--- src/rtl/bram_port_initiator_pkg.sv ---
// Shared constants for the BRAM port initiator: response FIFO sizing and grant encoding.
// Pure declarations, no logic.
package bram_port_initiator_pkg;

    localparam int RESP_FIFO_DEPTH = 2;
    localparam int RESP_CNT_W      = $clog2(RESP_FIFO_DEPTH + 1);
    localparam int RESP_PTR_W      = $clog2(RESP_FIFO_DEPTH);

    typedef enum logic {
        GRANT_WR = 1'b0,
        GRANT_RD = 1'b1
    } grant_e;

endpackage

--- src/rtl/bram_resp_fifo.sv ---
// 2-entry read response FIFO with registered head output; push visible one cycle later.
// Caller guarantees no push when full and no pop when empty; illegal requests are ignored.
module bram_resp_fifo
    import bram_port_initiator_pkg::*;
#(
    parameter int DATA_WIDTH = 32
) (
    input  logic                  clk_i,
    input  logic                  rst_i,
    input  logic                  push_i,
    input  logic [DATA_WIDTH-1:0] push_data_i,
    input  logic                  pop_i,
    output logic [RESP_CNT_W-1:0] count_o,
    output logic [DATA_WIDTH-1:0] head_o
);

    logic [DATA_WIDTH-1:0] buf_q [RESP_FIFO_DEPTH];
    logic [DATA_WIDTH-1:0] buf_d [RESP_FIFO_DEPTH];
    logic [RESP_PTR_W-1:0] wr_ptr_q, wr_ptr_d;
    logic [RESP_PTR_W-1:0] rd_ptr_q, rd_ptr_d;
    logic [RESP_CNT_W-1:0] count_q, count_d;
    logic [DATA_WIDTH-1:0] head_q, head_d;
    logic                  push_ok, pop_ok;

    always_comb begin
        buf_d    = buf_q;
        wr_ptr_d = wr_ptr_q;
        rd_ptr_d = rd_ptr_q;
        count_d  = count_q;
        pop_ok   = pop_i && (count_q != '0);
        push_ok  = push_i && ((count_q != RESP_CNT_W'(RESP_FIFO_DEPTH)) || pop_ok);

        if (push_ok) begin
            buf_d[wr_ptr_q] = push_data_i;
            wr_ptr_d        = wr_ptr_q + 1'b1;
        end
        if (pop_ok) begin
            rd_ptr_d = rd_ptr_q + 1'b1;
        end
        case ({push_ok, pop_ok})
            2'b10:   count_d = count_q + RESP_CNT_W'(1);
            2'b01:   count_d = count_q - RESP_CNT_W'(1);
            default: count_d = count_q;
        endcase
        // Head is precomputed from next state so the output comes straight from a flop.
        head_d = buf_d[rd_ptr_d];
    end

    always_ff @(posedge clk_i or posedge rst_i) begin
        if (rst_i) begin
            for (int i = 0; i < RESP_FIFO_DEPTH; i++) begin
                buf_q[i] <= '0;
            end
            wr_ptr_q <= '0;
            rd_ptr_q <= '0;
            count_q  <= '0;
            head_q   <= '0;
        end else begin
            buf_q    <= buf_d;
            wr_ptr_q <= wr_ptr_d;
            rd_ptr_q <= rd_ptr_d;
            count_q  <= count_d;
            head_q   <= head_d;
        end
    end

    assign count_o = count_q;
    assign head_o  = head_q;

endmodule

--- src/rtl/bram_port_initiator.sv ---
// Arbitrates write and read requests onto one BRAM port; memory driven in the accept cycle,
// read data returned 2 cycles after accept; reads stall when response buffering is exhausted, writes never do.
module bram_port_initiator
    import bram_port_initiator_pkg::*;
#(
    parameter int DATA_WIDTH    = 32,
    parameter int ADDRESS_WIDTH = 6
) (
    input  logic                     clk,
    input  logic                     reset,
    input  logic [ADDRESS_WIDTH-1:0] wr_addr,
    input  logic [DATA_WIDTH-1:0]    wr_data,
    input  logic                     wr_valid,
    output logic                     wr_ready,
    input  logic [ADDRESS_WIDTH-1:0] rd_addr,
    input  logic                     rd_req_valid,
    output logic                     rd_req_ready,
    output logic [DATA_WIDTH-1:0]    rd_data,
    output logic                     rd_resp_valid,
    input  logic                     rd_resp_ready,
    output logic [ADDRESS_WIDTH-1:0] mem_address,
    output logic                     mem_ce,
    output logic [DATA_WIDTH-1:0]    mem_d,
    output logic                     mem_we,
    input  logic [DATA_WIDTH-1:0]    mem_q
);

    localparam int OCC_W = RESP_CNT_W + 1;

    grant_e                rr_q, rr_d;
    logic                  pend_q, pend_d;
    logic [RESP_CNT_W-1:0] fifo_cnt;
    logic [OCC_W-1:0]      occupancy;
    logic                  pop;
    logic                  rd_elig;
    logic                  rd_cand;
    logic                  wr_go;
    logic                  rd_go;

    assign rd_resp_valid = (fifo_cnt != '0);
    assign pop           = rd_resp_valid & rd_resp_ready;

    always_comb begin
        rr_d        = rr_q;
        pend_d      = 1'b0;
        mem_ce      = 1'b0;
        mem_we      = 1'b0;
        mem_address = '0;
        mem_d       = '0;

        // Count the read already in flight so a full FIFO can never be overrun.
        occupancy = OCC_W'(fifo_cnt) + OCC_W'(pend_q) - OCC_W'(pop);
        rd_elig   = (occupancy < OCC_W'(RESP_FIFO_DEPTH));
        rd_cand   = rd_req_valid & rd_elig;

        wr_go = wr_valid & (~rd_cand | (rr_q == GRANT_WR));
        rd_go = rd_cand & (~wr_valid | (rr_q == GRANT_RD));

        if (wr_go) begin
            mem_ce      = 1'b1;
            mem_we      = 1'b1;
            mem_address = wr_addr;
            mem_d       = wr_data;
            rr_d        = GRANT_RD;
        end else if (rd_go) begin
            mem_ce      = 1'b1;
            mem_address = rd_addr;
            pend_d      = 1'b1;
            rr_d        = GRANT_WR;
        end
    end

    assign wr_ready     = wr_go;
    assign rd_req_ready = rd_go;

    always_ff @(posedge clk or posedge reset) begin
        if (reset) begin
            rr_q   <= GRANT_WR;
            pend_q <= 1'b0;
        end else begin
            rr_q   <= rr_d;
            pend_q <= pend_d;
        end
    end

    bram_resp_fifo #(
        .DATA_WIDTH (DATA_WIDTH)
    ) u_resp_fifo (
        .clk_i       (clk),
        .rst_i       (reset),
        .push_i      (pend_q),
        .push_data_i (mem_q),
        .pop_i       (pop),
        .count_o     (fifo_cnt),
        .head_o      (rd_data)
    );

endmodule

--- config.mk ---
export PLATFORM = asap7
export DESIGN_NAME = bram_port_initiator
export DESIGN_NICKNAME = d
export VERILOG_FILES = /design/src/rtl/bram_port_initiator_pkg.sv /design/src/rtl/bram_resp_fifo.sv /design/src/rtl/bram_port_initiator.sv
export SDC_FILE = /design/constraint.sdc
export NUM_CORES = 1
export LEC_CHECK = 0
export BUFFER_PORTS_ARGS = -buffer_cell BUFx2_ASAP7_75t_R
export CORE_AREA = 0.5 0.5 14 14.2
export CORNER = WC
export DETAILED_ROUTE_END_ITERATION = 16
export DIE_AREA = 0 0 14.5 14.7
export SYNTH_ARGS = -nofsm -noshare
export SYNTH_HDL_FRONTEND = slang
export SYNTH_SLANG_ARGS = --single-unit
export TNS_END_PERCENT = 30
--- constraint.sdc ---
# times in ps, capacitances in fF
create_clock -name clk -period 1030 [get_ports clk]
set_input_delay 51.5 -clock clk [delete_from_list [all_inputs] [get_ports clk]]
set_output_delay 51.5 -clock clk [all_outputs]
set_load 2 [all_outputs]
==> flow_metrics.env, run 1 <==
export IMPL_num_antenna_cells=0
export IMPL_arrival_ps=554
export IMPL_worstSetupPathType="register to output pin"
export IMPL_fmax_ghz=1.651
export IMPL_finalCritPeriodShare_pct=58.82
export IMPL_layout_drive_gt1_share_pct=44.18
export IMPL_synth_cell_types=29
export IMPL_first_global_vias=5150
export IMPL_route_detailed_drc=0
export IMPL_worstRegToRegCells=5
export IMPL_ctsLongestPathBuffers=2
export IMPL_die_area_um2=213.2
export IMPL_wl_m4_um=153
export IMPL_gr_total_overflow=0
export IMPL_synth_largest_area_cell="DFFASRHQNx1"
export IMPL_violations="negative hold slack"
export IMPL_finalSetupViolations=0
export IMPL_gp_congestion=0.5420
export IMPL_hold_viol=8
export IMPL_wl_m2_um=553
export IMPL_grt_max_degree=70
export IMPL_core_area_um2=181.5
export IMPL_die_y_um=14.70
export IMPL_synthesis_area_um2=70.79
export IMPL_clock_sinks=102
export IMPL_place_port_buffers=155
export IMPL_ctsResizeCount=0
export IMPL_dieWidth_um=14.50
export IMPL_final_net_count=823
export IMPL_num_vias=5346
export IMPL_wl_m3_um=692
export IMPL_grt_usage_pct=8.600
export IMPL_synthCells=469
export IMPL_routed_wl_mm=1.463
export IMPL_whs_ps=-3.962
export IMPL_r2r_end="u_resp_fifo.head_o[5]"
export IMPL_synthTopCellsByArea="DFFASRHQNx1 (55%), AO222x2 (7.9%), INVx1 (6.4%)"
export IMPL_outcome="finished, violations left"
export IMPL_setup_worst_path_end_class="output pin"
export IMPL_synth_warnings=1
export IMPL_async_flop_share_pct=100.0
export IMPL_r2r_setup_slack_ps=425
export IMPL_ir_drop_mv=1.297
export IMPL_initial_core_util_pct=39.00
export IMPL_start_kind="register"
export IMPL_firstDrtPassIters=4
export IMPL_max_cap_violations=0
export IMPL_r2r_start="u_resp_fifo.count_o[0]"
export IMPL_post_route_min_period_ps=605.9
export IMPL_final_antenna_net_count=0
export IMPL_ctsHtreeMaxLevel=3
export IMPL_slew_viol_final=0
export IMPL_fin_setup_tns_ps=0
export IMPL_total_power_uw=450.5
export IMPL_avgSynthCellArea_um2=0.1509
export IMPL_relSlewSlack_pct=15.77
export IMPL_cts_tree="built"
export IMPL_critPathRequiredTime_ps=979
export IMPL_core_rowCount=50
export IMPL_postLayoutCoreUtil_pct=50.26
export IMPL_path_max_fanout=40
export IMPL_worst_pin_slew_ps=269.5
export IMPL_root_buffer="BUFx4"
export IMPL_cts_setup_buffers=0
export IMPL_yosys_register_bits=102
export IMPL_viasPerCell=6.312
export IMPL_synth_ff_type="DFFASRHQNx1"
export IMPL_wl_per_cell_um=1.727
export IMPL_synthToLayoutAreaGrowth_pct=28.88
export IMPL_finClkSkew_ps=7.457
export IMPL_path_clk_slew_ps=45
export IMPL_yosys_area_top_type_share_pct=54.62
export IMPL_hp_class="input pin to asynchronous set/reset pin"
export IMPL_power_density_nw_per_um2=4939
export IMPL_hpwlAfterDp_um=998
export IMPL_cts_buffers=9
export IMPL_grt_first_pass_wirelength_mm=2.355
export IMPL_drt_initial_drc_count=98
export IMPL_rsz0062_at_grt="no"
export IMPL_p_leak_uw=0.7999
export IMPL_io_pins=156
export IMPL_ys_seq_area_share_pct=54.62
export IMPL_worstSkewPairLatency_ps=98
synth_stat cells (2+ instances only):
cell type    instances
INVx1              104
DFFASRHQNx1        102
AND2x2              34
AND3x1              34
AO21x1              34
NAND2x1             34
OA21x2              34
AO222x2             32
BUFx2               19
BUFx3                9
AO22x2               6
BUFx6f               6
AOI22x1              2
OA211x2              2
OR2x2                2
OR3x1                2
power by group:
part / total, uW / internal [uW] / switching [uW] / leakage [uW]
Combinational: 217 / 111 / 106 / 0.522
Clock: 50.1 / 18.2 / 31.8 / 0.0277
Sequential: 183 / 161 / 21.8 / 0.250
Total: 451 / 290 / 160 / 0.800
layout make-up:
type                            count  area (um2)
Clock buffer                       11       1.166
Clock inverter                      5      0.7144
Fill cell                         973       90.29
Inverter                          104       4.593
Multi-Input combinational cell    228       24.48
Sequential cell                   102       38.67
Tap cell                          100       2.916
Tie cell                          102       4.461
Timing Repair Buffer              195       14.23
how the worst max path moves through the flow:
stage                      startpoint                     end  slack [ps]
2_1_floorplan                   reset                  pend_q         500
3_3_place_gp   u_resp_fifo.count_o[0]  u_resp_fifo.head_o[14]         452
3_5_place_dp   u_resp_fifo.count_o[0]  u_resp_fifo.head_o[18]         438
4_1_cts        u_resp_fifo.count_o[1]          mem_address[5]         418
5_1_grt        u_resp_fifo.count_o[1]          mem_address[1]         399
6_report       u_resp_fifo.count_o[1]          mem_address[1]         424
state kept, by name (all words and copies together), names as in the netlist:
signal,flops
pend_q,1
rr_q,1
u_resp_fifo.rd_ptr_q,1
u_resp_fifo.count_o,2
u_resp_fifo.head_o,32
u_resp_fifo.buf_q,64
u_resp_fifo.wr_ptr_q,1
routing by layer:
| metal | vias to the layer above | part of all wire [%] | track usage (%) |
|---|---|---|---|
| M1 | 1979 | - | - |
| M2 | 2891 | 38 | 19.53 |
| M3 | 389 | 47 | 16.56 |
| M4 | 87 | 10 | 2.943 |
| M5 | 0 | 4.4 | 3.417 |
| M6 | 0 | 0 | 0 |
| M7 | - | 0 | 0 |
cells by family (layout without fill, tap and decap cells):
kind of cell	after synthesis	after routing	synth area share [%]
buf+inv	138	315	10.73
compound gates	116	116	20.33
simple gates	110	110	13.80
flops	102	102	54.62
xor+xnor	2	2	0.4531
other cells	1	102	0.06179
worst max-delay path, cell delays in order, from the launching register on:
cell and delay (ps):
DFFASRHQNx1 145, AO21x1 56, AOI22x1 30, OA21x2 116, AO22x2 70, BUFx2 34
layout by cell type, fill, tap and decap left out, drive strengths merged:
cell type	instances
BUF	206
OR3	2
AO222	32
AO31	1
CKINVDC	1
INV	108
AO21	35
OA211	2
AOI22	2
TIEHI	102
OA22	1
NOR2	1
AND2	34
OR2	2
XOR2	1
OA31	1
OA21	34
DFFASRHQN	102
AOI21	1
NAND2	35
AO22	7
AND3	35
XNOR2	1
NAND3	1
per-stage QoR:
step	hold slack, ps	instances	setup slack [ps]	instance area (um2)
2_1_floorplan	66.35	570	499.8	75.20
3_3_place_gp	97.34	797	451.5	86.87
3_5_place_dp	97.30	797	438.3	86.87
4_1_cts	5.042	847	418.1	91.23
5_1_grt	0.2049	847	398.6	91.23
6_report	-3.962	847	424.1	91.23
timing repair:
item                                    CTS  global route
hold buffers                             34             0
endpoints found under the hold margin    94             0
endpoints found under the setup margin    0             0
Power figures use the tool's default switching activity.
==> run 2: changes to the inputs <==
--- a/config.mk
+++ b/config.mk
@@ -5,11 +5,12 @@
 export SDC_FILE = /design/constraint.sdc
 export NUM_CORES = 1
 export LEC_CHECK = 0
+export ABC_AREA = 1
 export BUFFER_PORTS_ARGS = -buffer_cell BUFx2_ASAP7_75t_R
-export CORE_AREA = 0.5 0.5 14 14.2
+export CORE_AREA = 0.5 0.5 15.5 15.7
 export CORNER = WC
 export DETAILED_ROUTE_END_ITERATION = 16
-export DIE_AREA = 0 0 14.5 14.7
+export DIE_AREA = 0 0 16 16.2
 export SYNTH_ARGS = -nofsm -noshare
 export SYNTH_HDL_FRONTEND = slang
 export SYNTH_SLANG_ARGS = --single-unit
==> constraint.sdc (replaced) <==
# times in ps, capacitances in fF
create_clock -name clk -period 630 [get_ports clk]
set_input_delay 31.5 -clock clk [delete_from_list [all_inputs] [get_ports clk]]
set_output_delay 31.5 -clock clk [all_outputs]
set_load 2 [all_outputs]
==> flow_metrics.env, run 2 <==
export IMPL_whs_ps=-0.9249
export IMPL_initial_core_util_pct=38.86
export IMPL_critPathRequiredTime_ps=599
export IMPL_fin_setup_tns_ps=0
export IMPL_dieWidth_um=16
export IMPL_relSlewSlack_pct=27.95
export IMPL_setup_worst_path_end_class="output pin"
export IMPL_yosys_register_bits=102
export IMPL_grt_usage_pct=8.054
export IMPL_grt_max_degree=66
export IMPL_firstDrtPassIters=4
export IMPL_finalSetupViolations=0
export IMPL_ctsHtreeMaxLevel=3
export IMPL_path_clk_slew_ps=44
export IMPL_rsz0062_at_grt="no"
export IMPL_use_m2_pct=17.44
export IMPL_power_density_nw_per_um2=7819
export IMPL_synth_cell_types=19
export IMPL_grt_first_pass_wirelength_mm=2.763
export IMPL_routed_wl_mm=1.659
export IMPL_async_flop_share_pct=100.0
export IMPL_fillers=1212
export IMPL_yosys_area_top_type_share_pct=43.99
export IMPL_synth_largest_area_cell="DFFASRHQNx1"
export IMPL_worst_pin_slew_ps=230.5
export IMPL_busiest_layer="M2"
export IMPL_m4_usage_pct=2.632
export IMPL_layout_drive_gt1_share_pct=38.46
export IMPL_drt_initial_drc_count=75
export IMPL_ir_drop_mv=2.873
export IMPL_route_detailed_drc=0
export IMPL_gr_total_overflow=0
export IMPL_slew_viol_final=0
export IMPL_first_global_vias=6005
export IMPL_violations="negative hold slack"
export IMPL_final_antenna_net_count=0
export IMPL_path_max_fanout=26
export IMPL_die_y_um=16.20
export IMPL_synth_ff_type="DFFASRHQNx1"
export IMPL_outcome="finished, violations left"
export IMPL_gp_congestion=0.5323
export IMPL_largest_register_ffs=64
export IMPL_finClkSkew_ps=7.350
export IMPL_yosys_top_cells_count="DFFASRHQNx1 (102), OAI21x1 (72), INVx1 (71), AND2x2 (69), AOI21x1 (68)"
export IMPL_dpl_cell_area_um2=105.2
export IMPL_avgSynthCellArea_um2=0.1526
export IMPL_final_common_cell="BUFx2"
export IMPL_core_rowCount=56
export IMPL_largest_register="u_resp_fifo.buf_q"
export IMPL_arrival_ps=570
export IMPL_worstSetupPathType="register to output pin"
export IMPL_yosysMostFrequentCell="DFFASRHQNx1"
export IMPL_p_leak_uw=0.9957
export IMPL_final_cell_mix="BUFx2 (195), DFFASRHQNx1 (102), TIEHIx1 (102)"
export IMPL_core_area_um2=226.2
export IMPL_io_pins=156
export IMPL_final_net_count=934
export IMPL_worstSkewPairLatency_ps=99
export IMPL_synth_warnings=1
export IMPL_hold_viol=1
export IMPL_use_m3_pct=16.63
export IMPL_finalCritPeriodShare_pct=95.54
export IMPL_max_cap_violations=0
export IMPL_hpwlAfterDp_mm=1.133
export IMPL_synthCells=576
export IMPL_die_area_um2=259.2
export IMPL_start_kind="register"
export IMPL_ctsLongestPathBuffers=2
export IMPL_cts_buffers=9
export IMPL_num_antenna_cells=0
export IMPL_post_route_min_period_ps=601.9
export IMPL_cts_tree="built"
export IMPL_place_port_buffers=155
export IMPL_wl_per_cell_um=1.710
export IMPL_hp_class="input pin to asynchronous set/reset pin"
export IMPL_fmax_ghz=1.661
export IMPL_synthToLayoutAreaGrowth_pct=24.49
export IMPL_synthesis_area_um2=87.89
export IMPL_ctsResizeCount=0
export IMPL_num_vias=5881
export IMPL_ys_seq_area_share_pct=43.99
export IMPL_clock_sinks=102
export IMPL_root_buffer="BUFx4"
export IMPL_synthTopCellsByArea="DFFASRHQNx1 (44%), NAND3x1 (12%), OAI21x1 (9.6%)"
export IMPL_viasPerCell=6.063
export IMPL_fin_area_um2=109.4
-- run 2: cell types whose count changed after synthesis, sizes merged, moves of 33 or more --
cell,delta
AND2,+64
AND3,-35
AO21,-35
AOI21,+67
NAND3,+63
NOR2,+35
OA21,-33
OAI21,+72
-- run 2: power breakdown --
group | leakage (uW) | internal, uW | switching (uW) | total [uW]
Combinational | 0.692 | 186 | 293 | 479
Clock | 0.0260 | 29.5 | 50.5 | 80.0
Sequential | 0.278 | 263 | 32.8 | 296
Total | 0.996 | 479 | 376 | 855
-- run 2: final cells by class --
cell class                      instances  area, um2  area share, %
Tie cell                              102      4.461          4.078
Tap cell                              112      3.266          2.985
Inverter                               72      3.251          2.972
Clock inverter                          5     0.3937         0.3598
Clock buffer                           11      1.196          1.093
Multi-Input combinational cell        363      42.81          39.13
Sequential cell                       102      38.67          35.34
Timing Repair Buffer                  203      15.37          14.05
-- run 2: routing by layer --
layer	routed length, um	vias to the layer above
M7	0	-
M6	0	0
M5	83	0
M4	97	125
M3	863	270
M2	615	3209
M1	-	2277
-- run 2: logic make-up after synthesis --
group,count (synthesis),share of synthesized area (%)
xor gates and xnor gates,5,0.9124
and+or+nand+nor,217,29.10
AOI/OAI and AO/OA,141,18.70
other,1,0.04977
buffers and inverters,110,7.250
DFF,102,43.99
-- run 2: critical path: stages (launching register included) --
cell and delay [ps]:
DFFASRHQNx1 116, INVx1 39, OAI21x1 41, NAND2x2 36
NOR2x2 44, NOR2x2 52, BUFx6f 64, AND2x4 41
BUFx2 30
-- run 2: worst paths after layout --
check,start,to,slack [ps],depth (start not counted)
max,u_resp_fifo.count_o[1],mem_d[5],28,8
min,reset,u_resp_fifo.head_o[2],-0.9,3
max reg2reg,u_resp_fifo.count_o[0],u_resp_fifo.head_o[9],155,7
min reg2reg,rr_q,rr_q,84,1
max in group asynchronous,reset,u_resp_fifo.head_o[10],436,4
min in group clk,rd_req_valid,pend_q,8,5
-- run 2: repair_timing --
action	CTS	global route
endpoints found under the setup margin	0	24
endpoints found under the hold margin	144	0
hold buffers	34	0
setup buffers	0	2
-- run 2: through the flow --
step | utilization (%) | total power [uW] | cells | worst slack [ps] | hold WS [ps]
5_1_grt | 48.38 | 893.6 | 970 | 0.05423 | 0.5248
4_1_cts | 48.31 | 862.2 | 968 | 4.692 | 2.089
2_1_floorplan | - | 705.6 | 677 | 119.8 | 60.95
3_3_place_gp | 46.51 | 775.0 | 918 | 132.3 | 84.99
6_report | 48.38 | 855.4 | 970 | 28.10 | -0.9249
3_5_place_dp | 46.51 | 781.6 | 918 | 120.2 | 86.20
==> run 3: changes to the inputs <==
--- a/config.mk
+++ b/config.mk
@@ -7,10 +7,11 @@
 export LEC_CHECK = 0
 export ABC_AREA = 1
 export BUFFER_PORTS_ARGS = -buffer_cell BUFx2_ASAP7_75t_R
-export CORE_AREA = 0.5 0.5 15.5 15.7
+export CORE_AREA = 1.2 1.2 16.2 16.4
 export CORNER = WC
 export DETAILED_ROUTE_END_ITERATION = 16
-export DIE_AREA = 0 0 16 16.2
+export DIE_AREA = 0 0 17.4 17.6
+export REMOVE_ABC_BUFFERS = 1
 export SYNTH_ARGS = -nofsm -noshare
 export SYNTH_HDL_FRONTEND = slang
 export SYNTH_SLANG_ARGS = --single-unit
==> flow_metrics.env, run 3 (same netlist as run 2, synthesis figures left out) <==
export IMPL_ctsLongestPathBuffers=2
export IMPL_fin_area_um2=109.5
export IMPL_core_rowCount=55
export IMPL_p_leak_uw=1.001
export IMPL_power_density_nw_per_um2=7940
export IMPL_routed_wl_mm=1.761
export IMPL_finClkSkew_ps=7.358
export IMPL_fin_setup_tns_ps=0
export IMPL_initial_core_util_pct=39.57
export IMPL_viasPerCell=6.062
export IMPL_arrival_ps=555
export IMPL_rsz0062_at_grt="no"
export IMPL_slew_viol_final=0
export IMPL_finalSetupViolations=0
export IMPL_synthToLayoutAreaGrowth_pct=24.64
export IMPL_path_max_fanout=34
export IMPL_die_y_um=17.60
export IMPL_seq_power_share_pct=34.1
export IMPL_finalCritPeriodShare_pct=93.10
export IMPL_die_area_um2=306.2
export IMPL_wl_per_cell_um=1.823
export IMPL_final_cells=966
export IMPL_layout_drive_gt1_share_pct=38.32
export IMPL_cts_tree="built"
export IMPL_path_clk_slew_ps=43
export IMPL_grt_max_degree=66
export IMPL_io_pins=156
export IMPL_final_common_cell="BUFx2"
export IMPL_intPower_uw=494.3
export IMPL_final_cell_mix="BUFx2 (194), DFFASRHQNx1 (102), TIEHIx1 (102)"
export IMPL_postLayoutCoreUtil_pct=49.31
export IMPL_p_comb_share_pct=55.1
export IMPL_swShare_pct=43.05
export IMPL_hpwlAfterDp_mm=1.203
export IMPL_clock_sinks=102
export IMPL_core_area_um2=222.1
export IMPL_drt_initial_drc_count=110
export IMPL_worst_pin_slew_ps=251.7
export IMPL_ctsHtreeMaxLevel=3
export IMPL_relSlewSlack_pct=21.34
export IMPL_max_cap_violations=0
export IMPL_largest_register="u_resp_fifo.buf_q"
export IMPL_clockPowerShare_pct=10.9
export IMPL_first_global_vias=5663
export IMPL_setup_worst_path_end_class="output pin"
export IMPL_p_switching_uw=374.5
export IMPL_num_vias=5856
export IMPL_largest_register_ffs=64
export IMPL_firstDrtPassIters=4
export IMPL_final_antenna_net_count=0
export IMPL_route_detailed_drc=0
export IMPL_cts_buffers=9
export IMPL_gp_congestion=0.5327
export IMPL_grt_first_pass_wirelength_mm=2.815
export IMPL_gr_total_overflow=0
export IMPL_outcome="complete, no violations"
export IMPL_root_buffer="BUFx4"
export IMPL_final_net_count=932
export IMPL_ir_drop_mv=3.224
export IMPL_worstSkewPairLatency_ps=96
export IMPL_hold_viol=0
export IMPL_place_port_buffers=155
export IMPL_dieWidth_um=17.40
export IMPL_whs_ps=4.755
export IMPL_fmax_ghz=1.705
export IMPL_dpl_cell_area_um2=104.8
export IMPL_critPathRequiredTime_ps=599
export IMPL_dpl_cell_count=913
export IMPL_worstSetupPathType="register to output pin"
export IMPL_post_route_min_period_ps=586.5
export IMPL_start_kind="register"
export IMPL_num_antenna_cells=0
export IMPL_grt_usage_pct=7.075
export IMPL_hp_class="input pin to register"
[run 3: final cells by class]
| cell class | instances | area (um2) |
|---|---|---|
| clock buffers | 15 | 1.954 |
| clock inverters | 1 | 0.07290 |
| fillers | 1178 | 112.6 |
| inverters | 72 | 3.251 |
| multi-input cells | 363 | 42.81 |
| flip-flops and latches | 102 | 38.67 |
| well taps | 110 | 3.208 |
| tie cells | 102 | 4.461 |
| repair buffers | 201 | 15.12 |
[run 3: through the flow]
step           setup WS, ps  total power (uW)
6_report              43.47             869.7
5_1_grt               15.48             909.8
4_1_cts               3.928             877.4
3_5_place_dp          101.2             782.4
3_3_place_gp          113.9             775.6
2_1_floorplan        -907.3             697.4
[run 3: worst max-delay path, stage by stage (launching register included)]
cell and delay [ps]:
DFFASRHQNx1 118, INVx1 39, OAI21x1 36, NAND2x2 36
NOR2x2 46, NOR2x2 21, BUFx5 73, AND2x2 49
BUFx2 32
[run 3: path summary, 6_finish.rpt]
path,start,endpoint,slack (ps),cells past startpoint
max in group asynchronous,reset,u_resp_fifo.head_o[23],407,5
hold reg to reg,rr_q,rr_q,84,1
setup / recovery,pend_q,mem_d[31],43,8
min in group asynchronous,reset,u_resp_fifo.head_o[6],19,4
hold / removal,mem_q[26],u_resp_fifo.buf_q[26],5,4
setup reg to reg,u_resp_fifo.count_o[0],u_resp_fifo.head_o[6],153,7
[run 3: repair_timing]
action                                  in CTS  in global routing
endpoints found under the hold margin      119                  6
setup buffers                                1                  2
gates resized for setup                      1                  2
endpoints found under the setup margin      32                 32
hold buffers                                29                  5
[run 3: power groups by stage]
stage	clock [uW]	sequential, uW	combinational [uW]
6_report	94.4	296	479
4_1_cts	96.2	297	484
5_1_grt	101	300	508
3_3_place_gp	0	303	473
3_5_place_dp	0	304	479
2_1_floorplan	0	322	375
[run 3: per-layer routing]
metal | vias up | share of wire (%) | GRT usage (%) | routed length [um]
M6 | 0 | 0 | 0 | 0
M4 | 45 | 11 | 2.115 | 194
M3 | 316 | 46 | 13.72 | 816
M7 | - | 0 | 0 | 0
M5 | 0 | 2.3 | 1.777 | 40
M2 | 3222 | 40 | 17.03 | 709
M1 | 2273 | - | - | -
